## config.mk

```make
export PLATFORM = ihp-sg13g2
export DESIGN_NAME = multi_voice_time_advancer
export DESIGN_NICKNAME = d
export VERILOG_FILES = /design/src/rtl/multi_voice_time_advancer.sv
export SDC_FILE = /design/constraint.sdc
export NUM_CORES = 1
export LEC_CHECK = 0
export BUFFER_PORTS_ARGS = -buffer_cell sg13g2_buf_1
export CAP_MARGIN = 20
export CORE_AREA = 20 20 95 112
export CTS_CLUSTER_DIAMETER = 60
export DETAILED_ROUTE_END_ITERATION = 8
export DIE_AREA = 0 0 115 132
export MAX_ROUTING_LAYER = Metal4
export PLACE_DENSITY = 0.69
export SLEW_MARGIN = 30
export SYNTH_ARGS = -nofsm -noshare
export SYNTH_HDL_FRONTEND = slang
export SYNTH_SLANG_ARGS = --single-unit
```

## constraint.sdc

```tcl
create_clock -name clk_i -period 2.71 [get_ports clk_i]
set_clock_uncertainty 0.15 [all_clocks]
set_input_delay 0.1355 -clock clk_i [delete_from_list [all_inputs] [get_ports clk_i]]
set_output_delay 0.1355 -clock clk_i [all_outputs]
set_load 0.03 [all_outputs]
```

## src/rtl/multi_voice_time_advancer.sv

```systemverilog
// ---------------------------------------------------------------------------
// MultiVoiceTimeAdvancer
//
// Purpose:
//   Per-voice note-duration timer for the music player datapath. Each voice
//   loads a duration in beats, counts qualifying beats (beat_i=1 while
//   pause_i=0) down to zero and then spends exactly one cycle in DONE,
//   raising advance_done_o for that voice so its sequencer can fetch the
//   next note. A zero duration goes straight to DONE, and a load seen while
//   in DONE reloads immediately so consecutive notes have no idle gap.
//
// Optional feature:
//   TIME_ADVANCER_RETRIGGER_EN - when defined, a load arriving while a voice
//   is counting restarts that voice with the new duration (no done pulse for
//   the interrupted note). When undefined, loads during counting are ignored.
//
// Ports:
//   clk_i           - sole clock, rising-edge active
//   reset_i         - synchronous, active-low reset of every voice
//   duration_i      - packed per-voice durations, voice i at [i*DUR_WIDTH +: DUR_WIDTH]
//   load_i          - per-voice load request, level-sampled every edge
//   beat_i          - one-cycle tempo tick shared by all voices
//   pause_i         - when high, beats are ignored by every voice
//   advance_done_o  - per-voice, high for the single cycle the voice is in DONE
//   busy_o          - per-voice, high while the voice is in COUNT
//   all_idle_o      - high when every voice is in IDLE
//   remaining_o     - packed per-voice current count, same layout as duration_i
// ---------------------------------------------------------------------------
module multi_voice_time_advancer #(
    parameter int NUM_VOICES = 3,
    parameter int DUR_WIDTH  = 6
) (
    input  logic                              clk_i,
    input  logic                              reset_i,
    input  logic [NUM_VOICES*DUR_WIDTH-1:0]   duration_i,
    input  logic [NUM_VOICES-1:0]             load_i,
    input  logic                              beat_i,
    input  logic                              pause_i,
    output logic [NUM_VOICES-1:0]             advance_done_o,
    output logic [NUM_VOICES-1:0]             busy_o,
    output logic                              all_idle_o,
    output logic [NUM_VOICES*DUR_WIDTH-1:0]   remaining_o
);

    typedef enum logic [1:0] {
        ST_IDLE  = 2'b00,
        ST_COUNT = 2'b01,
        ST_DONE  = 2'b10
    } state_t;

    localparam logic [DUR_WIDTH-1:0] ZERO = '0;
    localparam logic [DUR_WIDTH-1:0] ONE  = {{(DUR_WIDTH-1){1'b0}}, 1'b1};

    state_t               state_q [NUM_VOICES];
    state_t               state_d [NUM_VOICES];
    logic [DUR_WIDTH-1:0] count_q [NUM_VOICES];
    logic [DUR_WIDTH-1:0] count_d [NUM_VOICES];

    // Outcome of a load and of a beat, computed once per voice so the state
    // case below only has to pick between them.
    state_t               loadState [NUM_VOICES];
    logic [DUR_WIDTH-1:0] loadCount [NUM_VOICES];
    state_t               tickState [NUM_VOICES];
    logic [DUR_WIDTH-1:0] tickCount [NUM_VOICES];

    logic beatOk;

    assign beatOk = beat_i & ~pause_i;

    // Next-state logic for every voice. A load ignores any beat on the same
    // edge, so the freshly loaded count is never decremented immediately.
    always_comb begin
        for (int i = 0; i < NUM_VOICES; i++) begin
            state_d[i] = state_q[i];
            count_d[i] = count_q[i];

            loadCount[i] = duration_i[i*DUR_WIDTH +: DUR_WIDTH];
            loadState[i] = (loadCount[i] == ZERO) ? ST_DONE : ST_COUNT;

            // Count is at least 1 in COUNT, so reaching 1 ends the note and
            // the subtraction can never wrap.
            if (count_q[i] == ONE) begin
                tickState[i] = ST_DONE;
                tickCount[i] = ZERO;
            end else begin
                tickState[i] = ST_COUNT;
                tickCount[i] = count_q[i] - ONE;
            end

            case (state_q[i])
                ST_IDLE: begin
                    if (load_i[i]) begin
                        state_d[i] = loadState[i];
                        count_d[i] = loadCount[i];
                    end else begin
                        count_d[i] = ZERO;
                    end
                end
                ST_COUNT: begin
`ifdef TIME_ADVANCER_RETRIGGER_EN
                    if (load_i[i]) begin
                        state_d[i] = loadState[i];
                        count_d[i] = loadCount[i];
                    end else if (beatOk) begin
                        state_d[i] = tickState[i];
                        count_d[i] = tickCount[i];
                    end
`else
                    if (beatOk) begin
                        state_d[i] = tickState[i];
                        count_d[i] = tickCount[i];
                    end
`endif
                end
                ST_DONE: begin
                    if (load_i[i]) begin
                        state_d[i] = loadState[i];
                        count_d[i] = loadCount[i];
                    end else begin
                        state_d[i] = ST_IDLE;
                        count_d[i] = ZERO;
                    end
                end
                default: begin
                    state_d[i] = ST_IDLE;
                    count_d[i] = ZERO;
                end
            endcase
        end
    end

    // State and count registers; the active-low reset wins over every other
    // input on the same edge.
    always_ff @(posedge clk_i) begin
        for (int i = 0; i < NUM_VOICES; i++) begin
            if (!reset_i) begin
                state_q[i] <= ST_IDLE;
                count_q[i] <= ZERO;
            end else begin
                state_q[i] <= state_d[i];
                count_q[i] <= count_d[i];
            end
        end
    end

    // Outputs are pure decodes of registered state.
    always_comb begin
        advance_done_o = '0;
        busy_o         = '0;
        remaining_o    = '0;
        all_idle_o     = 1'b1;
        for (int i = 0; i < NUM_VOICES; i++) begin
            advance_done_o[i] = (state_q[i] == ST_DONE);
            busy_o[i]         = (state_q[i] == ST_COUNT);
            remaining_o[i*DUR_WIDTH +: DUR_WIDTH] = count_q[i];
            if (state_q[i] != ST_IDLE) begin
                all_idle_o = 1'b0;
            end
        end
    end

endmodule

```

==> impl_summary.log, run 1 <==
INFO  metric ys_ff_latch = 24
INFO  metric tritoncts.num_buffers = 5
INFO  metric p_leak = 192 nW
INFO  metric worst_tran_pin_value = between 0.2 and 0.3 ns
INFO  metric holdCritPathClass = in -> reg
INFO  metric cts.htree.levels = 2
INFO  metric post_placement_cell_count = 270
INFO  metric drv_fanout = 0
INFO  metric finish.instance_area = between 3000 and 4000 sq um
INFO  metric layout.cells.non_filler = ~280
INFO  metric post_route_cells_drive_above_1_share = around 5.4%
INFO  metric timing.setup.critical_path_class = reg -> reg
INFO  metric largest_area_contributor_in_the_netlist = dfrbpq_1
INFO  metric fp.dieArea = roughly 15000 sq um
INFO  metric top_usage_layer = Metal2
INFO  metric gr-usage-metal4 = 0%
INFO  metric synth_top_cells_by_area = dfrbpq_1, a22oi_1, nand3_1
INFO  metric synth_cell_types = 29
INFO  metric finalHoldViolCount = 0
INFO  metric yosysWarningCount = 1
INFO  metric root_buffer = buf_4
INFO  metric crit_start = state_q[0][0]$_SDFFE_PN0P_
INFO  metric required = 2.64 ns
INFO  metric metal2_length = ~3400 um
INFO  metric metal3_wirelength = approximately 2800 um
INFO  metric area_of_the_multi_input_gates = about 1500 sq um
INFO  metric final.hold.worst_slack = between 0.01 and 0.015 ns
INFO  metric layout.nets = roughly 300
INFO  metric grt_remaining_overflow = 0
INFO  metric detailed_route_via_count = approximately 1600
INFO  metric worst_ir_drop_vdd = 0.00119 V
INFO  metric post-synth-top-area-fraction = about two fifths
INFO  metric grt_start_max_net_pins = 9
INFO  metric numPortBuffers = 49
INFO  metric antenna_found_initial = 0
INFO  metric clock-sinks = 24
INFO  metric synth_common_cells = dfrbpq_1, a22oi_1, nand2_1
INFO  metric grt_first_pass_wirelength = slightly above 10000 um
INFO  metric tapCellCount = 0
INFO  metric post_synth.cell_area_avg = approximately 15 sq um
INFO  metric reg2reg_from = state_q[0][0]$_SDFFE_PN0P_
INFO  metric reg2reg_slack = 1.48 ns
INFO  metric p_per_area = around 250 nW/um^2
INFO  metric floorplan.initialDensity = 44.8%
INFO  metric totalWireLength = 6270 um
INFO  metric syn_area = around 2900 sq um
INFO  metric result_of_the_run = finished, final reports clean
INFO  metric syn_inst = 196
INFO  metric nFillCells = 405
INFO  metric post_drt_wl_per_cell = between 20 and 25 um
INFO  metric cts_tree = done
INFO  metric cts_buffer_depth = 2
INFO  metric die-height = between 100 and 150 um
INFO  metric n_antenna_cell = 0
INFO  metric grt_pass1_vias = between 1500 and 2000
INFO  metric fin_crit_sh = between 40 and 50%
INFO  metric critical_path.top_delay_family = simple AND/OR/NAND/NOR gates
INFO  metric fmax = between 800 and 900 MHz
INFO  metric unrepaired_setup_endpoints_after_global_routing = no
INFO  metric setup.worst_path.end_class = register
INFO  metric die_x = 115 um
INFO  metric dp.final_hpwl = approximately 5000 um
INFO  metric startpoint_type = register
INFO  metric yosys.cell_count.top_type = dfrbpq_1
INFO  metric critical_path_cell_by_cell = nor2b_2 > buf_1 > nand2_1 > o21ai_1 > nor3_1
INFO  metric track_usage = 8.26%
INFO  metric io_pins = 50
INFO  metric insertion_delay = 0.19 ns
INFO  metric layout.area.seq = between 1000 and 1500 sq um
INFO  metric area_added_between_synthesis_and_finish = 20.5%
INFO  metric synth_sequential_area_ratio = 40.6%
INFO  metric synth_comb_area_leader = simple AND/OR/NAND/NOR gates
INFO  metric final_antenna_net_count = 0
INFO  metric metal4_routed_length = between 60 and 70 um
INFO  metric grt_util_metal3 = 9.53%
INFO  metric hold_path.startpoint = duration_i[16]
INFO  metric remaining_drc_errors = 0
INFO  metric worst_setup_hold_path_clk_slew = 0.04 ns
INFO  metric finalSetupTns = 0 ns
INFO  metric synth_compound_gate_area_share = between 10% and 20%
INFO  metric setup-violations-final = 0
INFO  metric timing_max_transition_violations_final = 0
INFO  metric yosys.area_share.simple = approximately 33%
INFO  metric dpl-instance-area = around 3400 sq um
INFO  metric timing.critical_path.slowest_stage_cell = dfrbpq_1
INFO  metric delay_of_the_slowest_cell_on_the_worst_path = approximately 0.22 ns
INFO  metric relSlewSlack = roughly 89%
INFO  metric detailedRoute.firstIterationViolations = 78
INFO  metric grtUsagemetal2 = between 10 and 15%
INFO  metric route.detailed.vias_per_inst = 5.85
INFO  metric maxCapViolations = 0
INFO  metric drt_pass1_iterations = 4
INFO  metric critical_path_peak_fanout = 7
INFO  metric finalWeightedCongestion = 0.643
INFO  metric yosys_most_used_dff = dfrbpq_1
INFO  metric cp.buffers_inverters = 1
INFO  metric period_needed = approximately 1.2 ns
INFO  metric core_area = 6470 sq um
INFO  metric xor_xnor_share_of_the_synthesized_area = less than 1%
INFO  metric arrival = between 1 and 1.5 ns
INFO  metric rows = 23
INFO  metric yosys-mux-area-fraction = 0%
cell type report:
type                            count  area share, %
Clock buffer                        5           2.08
Inverter                            8           1.25
Multi-Input combinational cell    153           43.9
Sequential cell                    24           33.7
Tie cell                           24           4.99
Timing Repair Buffer               64           14.1
cells in the final DEF, fill, tap and decap left out:
master / count
a21o_1: 9
a21oi_1: 11
a221oi_1: 5
a22oi_1: 18
and2_1: 3
buf_1: 61
buf_4: 5
dfrbpq_1: 24
dlygate4sd3_1: 3
inv_1: 8
nand2_1: 17
nand2b_1: 5
nand3_1: 15
nand3b_1: 2
nand4_1: 6
nor2_1: 15
nor2_2: 1
nor2b_1: 6
nor2b_2: 5
nor3_1: 11
nor3_2: 1
nor4_1: 6
nor4_2: 3
o21ai_1: 10
or2_1: 1
or4_1: 2
tiehi: 24
xor2_1: 1
cell families after synthesis:
family          after synthesis
buf+inv                      18
flops                        24
compound gates               53
xor+xnor                      1
other cells                   1
simple gates                 99
routing by layer:
layer | share of wire, % | up-vias
Metal1 | - | 883
Metal2 | 54 | 719
Metal3 | 45 | 25
Metal4 | 1.1 | 0
Metal5 | 0 | -
final timing paths:
check | end | cells past startpoint
worst min register to register | count_q[1][4]$_SDFFE_PN0P_ | 2
worst min-delay path | count_q[2][4]$_SDFFE_PN0P_ | 3
worst max register to register | count_q[0][5]$_SDFFE_PN0P_ | 5
worst max-delay path | count_q[0][5]$_SDFFE_PN0P_ | 5
registers in the layout, indices dropped and copies added, names as in the netlist:
register / cells
state_q: 6
count_q: 18
through the flow:
step	setup WS, ns	util [%]	total power [mW]
after floorplan	1.65	-	0.689
after global placement	1.51	52.1	0.739
after detailed placement	1.49	52.1	0.740
after CTS	1.48	53.7	0.888
after global routing	1.40	54.0	0.926
final	1.48	54.0	0.883
worst register-to-register path: stages, from the launching register on:
cell,delay [ns]
dfrbpq_1,0.22
nor2b_2,0.17
buf_1,0.17
nand2_1,0.21
o21ai_1,0.15
nor3_1,0.05
timing repair:
| item | 4_1_cts | 5_1_grt |
|---|---|---|
| endpoints found under the hold margin | 2 | 1 |
| endpoints found under the setup margin | 0 | 0 |
| setup buffers | 0 | 0 |
| hold buffers | 2 | 1 |
| gates resized for setup | 0 | 0 |
power breakdown:
| part | internal, mW | total [mW] | switching (mW) |
|---|---|---|---|
| logic | 0.0730 | 0.194 | 0.121 |
| registers | 0.516 | 0.543 | 0.0266 |
| clock network | 0.0682 | 0.147 | 0.0784 |
| total | 0.658 | 0.883 | 0.225 |
(Power assumes the default switching activity.)
==> inputs of run 2 (changes only) <==
- ABC_AREA: not set -> 1
- CORE_AREA: 20 20 95 112 -> 20 20 96 114
- DIE_AREA: 0 0 115 132 -> 0 0 116 134
- clock period: 2.71 -> 1.15 ns (I/O delays scaled with it)
==> run 2 against run 1 <==
Net effect:
- sequential power grew to 2.5 times the previous value
- core utilization grew 3.4 points
- critical endpoint is now all_idle_o
- combinational power grew to 3.8 times the previous value
- the flow now finishes with violations (hold timing)
- highest routed layer unchanged
- worst hold slack lost 0.017 ns
- count of clock-buffer cells in the layout is the same
- synthesized area grew 4.1%
- global-route usage grew 0.53 points
- final cell count grew 19%
- sequential share of layout area shrank 3.9 points
==> impl_summary.log, run 2 <==
INFO  metric insertion_delay = ~0.2 ns
INFO  metric totalWireLength = 6680 um
INFO  metric nFillCells = a little over 400
INFO  metric cts_tree = done
INFO  metric yosys_most_used_dff = dfrbpq_1
INFO  metric tapCellCount = 0
INFO  metric crit-reg2reg-capture = count_q[2][3]$_SDFFE_PN0P_
INFO  metric yosys.cell_count.top_type = nand2_1
INFO  metric result_of_the_run = finished with violations
INFO  metric totalPowerFinal = between 2 and 2.5 mW
INFO  metric final_critical_path_setup_slack = about 0.11 ns
INFO  metric synth_common_cells = nand2_1, a21oi_1, nor2_1
INFO  metric clock-sinks = 24
INFO  metric final.hold.worst_slack = -0.00491 ns
INFO  metric post_drt_wl_per_cell = between 20 and 25 um
INFO  metric seq_power_share = 55.7%
INFO  metric largest_area_contributor_in_the_netlist = dfrbpq_1
INFO  metric grt_first_pass_wirelength = ~11000 um
INFO  metric grt_pass1_vias = 1750
INFO  metric area_of_the_multi_input_gates = 1590 sq um
INFO  metric fin_crit_sh = 90.6%
INFO  metric cts_buffer_depth = 2
INFO  metric worst_tran_pin_value = approximately 0.21 ns
INFO  metric worst_r2r_path_depth = 4
INFO  metric power.net_switching = about 740 uW
INFO  metric track_usage = around 8.8%
INFO  metric critical_path_cell_by_cell = nor2_1 > inv_1 > nor3_1 > buf_2
INFO  metric syn_inst = 230
INFO  metric required = 0.94 ns
INFO  metric setup-violations-final = 0
INFO  metric clockPowerShare = about 14%
INFO  metric finalWeightedCongestion = around 0.65
INFO  metric comb_power_share = just over 30%
INFO  metric detailed_route_via_count = 1745
INFO  metric final_antenna_net_count = 0
INFO  metric finalHoldViolCount = 1
INFO  metric reg2reg_slack = about 0.15 ns
INFO  metric syn_area = 3020 sq um
INFO  metric tritoncts.num_buffers = 5
INFO  metric timing.setup.critical_path_class = reg -> out
INFO  metric rows = 24
INFO  metric sw_frac_of_total = about 30%
INFO  metric layout.cells.non_filler = 330
INFO  metric worst_setup_hold_path_clk_slew = ~0.050 ns
INFO  metric biggestRegsByFlops = count_q (18), state_q (6)
INFO  metric grt_remaining_overflow = 0
INFO  metric route.detailed.vias_per_inst = roughly 5.3
INFO  metric post_synth.cell_area_avg = 13.1 sq um
INFO  metric ys_ff_latch = 24
INFO  metric post_route_cells_drive_above_1_share = between 10% and 20%
INFO  metric area_added_between_synthesis_and_finish = 30.9%
INFO  metric timing_max_transition_violations_final = 0
INFO  metric root_buffer = buf_4
INFO  metric synth_sequential_area_ratio = 39.0%
INFO  metric yosysWarningCount = 1
INFO  metric worstHoldPathCells = 3
INFO  metric post_cts.repair.setup_buffers = 0
INFO  metric startpoint_type = register
INFO  metric post-synth-top-area-fraction = between 30% and 40%
INFO  metric critical_path_peak_fanout = 5
INFO  metric cts.htree.levels = 2
INFO  metric antenna_found_initial = 0
INFO  metric synth_top_cells_by_area = dfrbpq_1, nand2_1, a21oi_1
INFO  metric synth_cell_types = 24
INFO  metric numPortBuffers = between 40 and 50
INFO  metric relSlewSlack = roughly nine tenths
INFO  metric period_needed = 1.04 ns
INFO  metric dp_worst_setup_slack = between 0.1 and 0.15 ns
INFO  metric drt_pass1_iterations = 4
INFO  metric arrival = 0.83 ns
INFO  metric grt_start_max_net_pins = 9
INFO  metric largest_reg_flops = 18
INFO  metric finalSetupTns = 0 ns
INFO  metric remaining_drc_errors = 0
INFO  metric io_pins = 50
INFO  metric p_per_area = ~620 nW/um^2
INFO  metric core_area = around 7000 sq um
INFO  metric final_cell_mix = buf_1, nand2_1, nor2_1, a21oi_1
INFO  metric maxCapViolations = 0
INFO  metric holdCritPathClass = in -> reg
INFO  metric mostFrequentLayoutCell = buf_1
INFO  metric p_leak = 199 nW
INFO  metric layout.nets = ~360
INFO  metric unrepaired_setup_endpoints_after_global_routing = no
INFO  metric die_x = roughly 120 um
INFO  metric worst_ir_drop_vdd = around 0.012 V
INFO  metric dp.final_hpwl = 5160 um
INFO  metric floorplan.initialDensity = between 40% and 50%
INFO  metric crit_start = state_q[0][0]$_SDFFE_PN0P_
INFO  metric drv_fanout = 0
INFO  metric layout.area.seq = around 1200 sq um
INFO  metric setup.worst_path.end_class = output pin
INFO  metric detailedRoute.firstIterationViolations = between 100 and 150
INFO  metric fmax = 960 MHz
INFO  metric cellInternalPower = 1.71 mW
INFO  metric violations_in_the_final_reports = hold timing
INFO  metric reg2reg_from = count_q[2][1]$_SDFFE_PN0P_
INFO  metric crit_end = all_idle_o
INFO  metric delay_of_the_slowest_cell_on_the_worst_path = between 0.2 and 0.25 ns
INFO  metric largest-register = count_q
INFO  metric fp.dieArea = about 16000 sq um
INFO  metric die-height = 134 um
INFO  metric n_antenna_cell = 0
INFO  metric post_placement_cell_count = around 310
INFO  metric timing.critical_path.slowest_stage_cell = dfrbpq_1
run 2: changes by cell type in the layout (fill, tap and decap cells not counted), sizes merged, moves of 8 or more:
cell	before	now
nor2	16	34
nor4	9	0
nor3	12	4
a21oi	11	29
nand2	17	53
inv	8	25
dlygate4sd3	3	20
nor2b	11	1
a21o	9	0
run 2: power groups by stage:
stage / logic (mW) / clock network [mW] / registers [mW]
final: 0.740 / 0.348 / 1.37
after global routing: 0.828 / 0.395 / 1.38
after CTS: 0.737 / 0.365 / 1.36
after detailed placement: 0.692 / 0 / 1.38
after global placement: 0.686 / 0 / 1.38
after floorplan: 0.424 / 0 / 1.45
run 2: repair_timing:
item	CTS	global route
endpoints found under the setup margin	0	4
endpoints found under the hold margin	19	0
hold buffers	20	0
gates resized for setup	0	7
run 2: logic make-up after synthesis:
logic type	Yosys count	share of synthesized area (%)
buffers and inverters	28	8.00
other	1	0.241
XOR/XNOR	3	1.44
AND/OR/NAND/NOR	118	33.2
AO/OA/AOI/OAI	56	18.1
flip-flops	24	39.0
run 2: per-stage QoR:
step | instance area, sq um | util (%)
2_1_floorplan | 3180 | -
3_3_place_gp | 3530 | 51.4
3_5_place_dp | 3530 | 51.4
4_1_cts | 3930 | 57.2
5_1_grt | 3950 | 57.4
6_report | 3950 | 57.4
run 2: critical path, delay by kind of cell (launching register included):
kind	cells	cell delay, ns
simple gates	2	0.22
buf+inv	2	0.19
flops	1	0.23
run 2: area by class of cell:
| cell class | instances | share of cell area [%] |
|---|---|---|
| Clock buffer | 5 | 1.84 |
| Sequential cell | 24 | 29.8 |
| Tie cell | 24 | 4.41 |
| Multi-Input combinational cell | 177 | 40.3 |
| Timing Repair Buffer | 75 | 18.7 |
| Inverter | 25 | 4.92 |
run 2: worst min-delay path by stage:
stage | slack, ns | from | end
global placement | 0.13 | duration_i[17] | count_q[2][5]$_SDFFE_PN0P_
detailed placement | 0.14 | duration_i[17] | count_q[2][5]$_SDFFE_PN0P_
floorplan | 0.04 | duration_i[2] | count_q[0][2]$_SDFFE_PN0P_
finish | -0.005 | duration_i[0] | count_q[0][0]$_SDFFE_PN0P_
CTS | 0.0005 | load_i[0] | state_q[0][1]$_SDFFE_PN0P_
global route | 0.03 | load_i[0] | state_q[0][1]$_SDFFE_PN0P_
run 2: per-layer routing:
metal   vias to the layer above  wire length (um)  global-route usage, %
Metal4                        0               149                      0
Metal2                      747              3930                   17.8
Metal3                       34              2600                   8.62
Metal5                        -                 0                      -
Metal1                      964                 -                      -
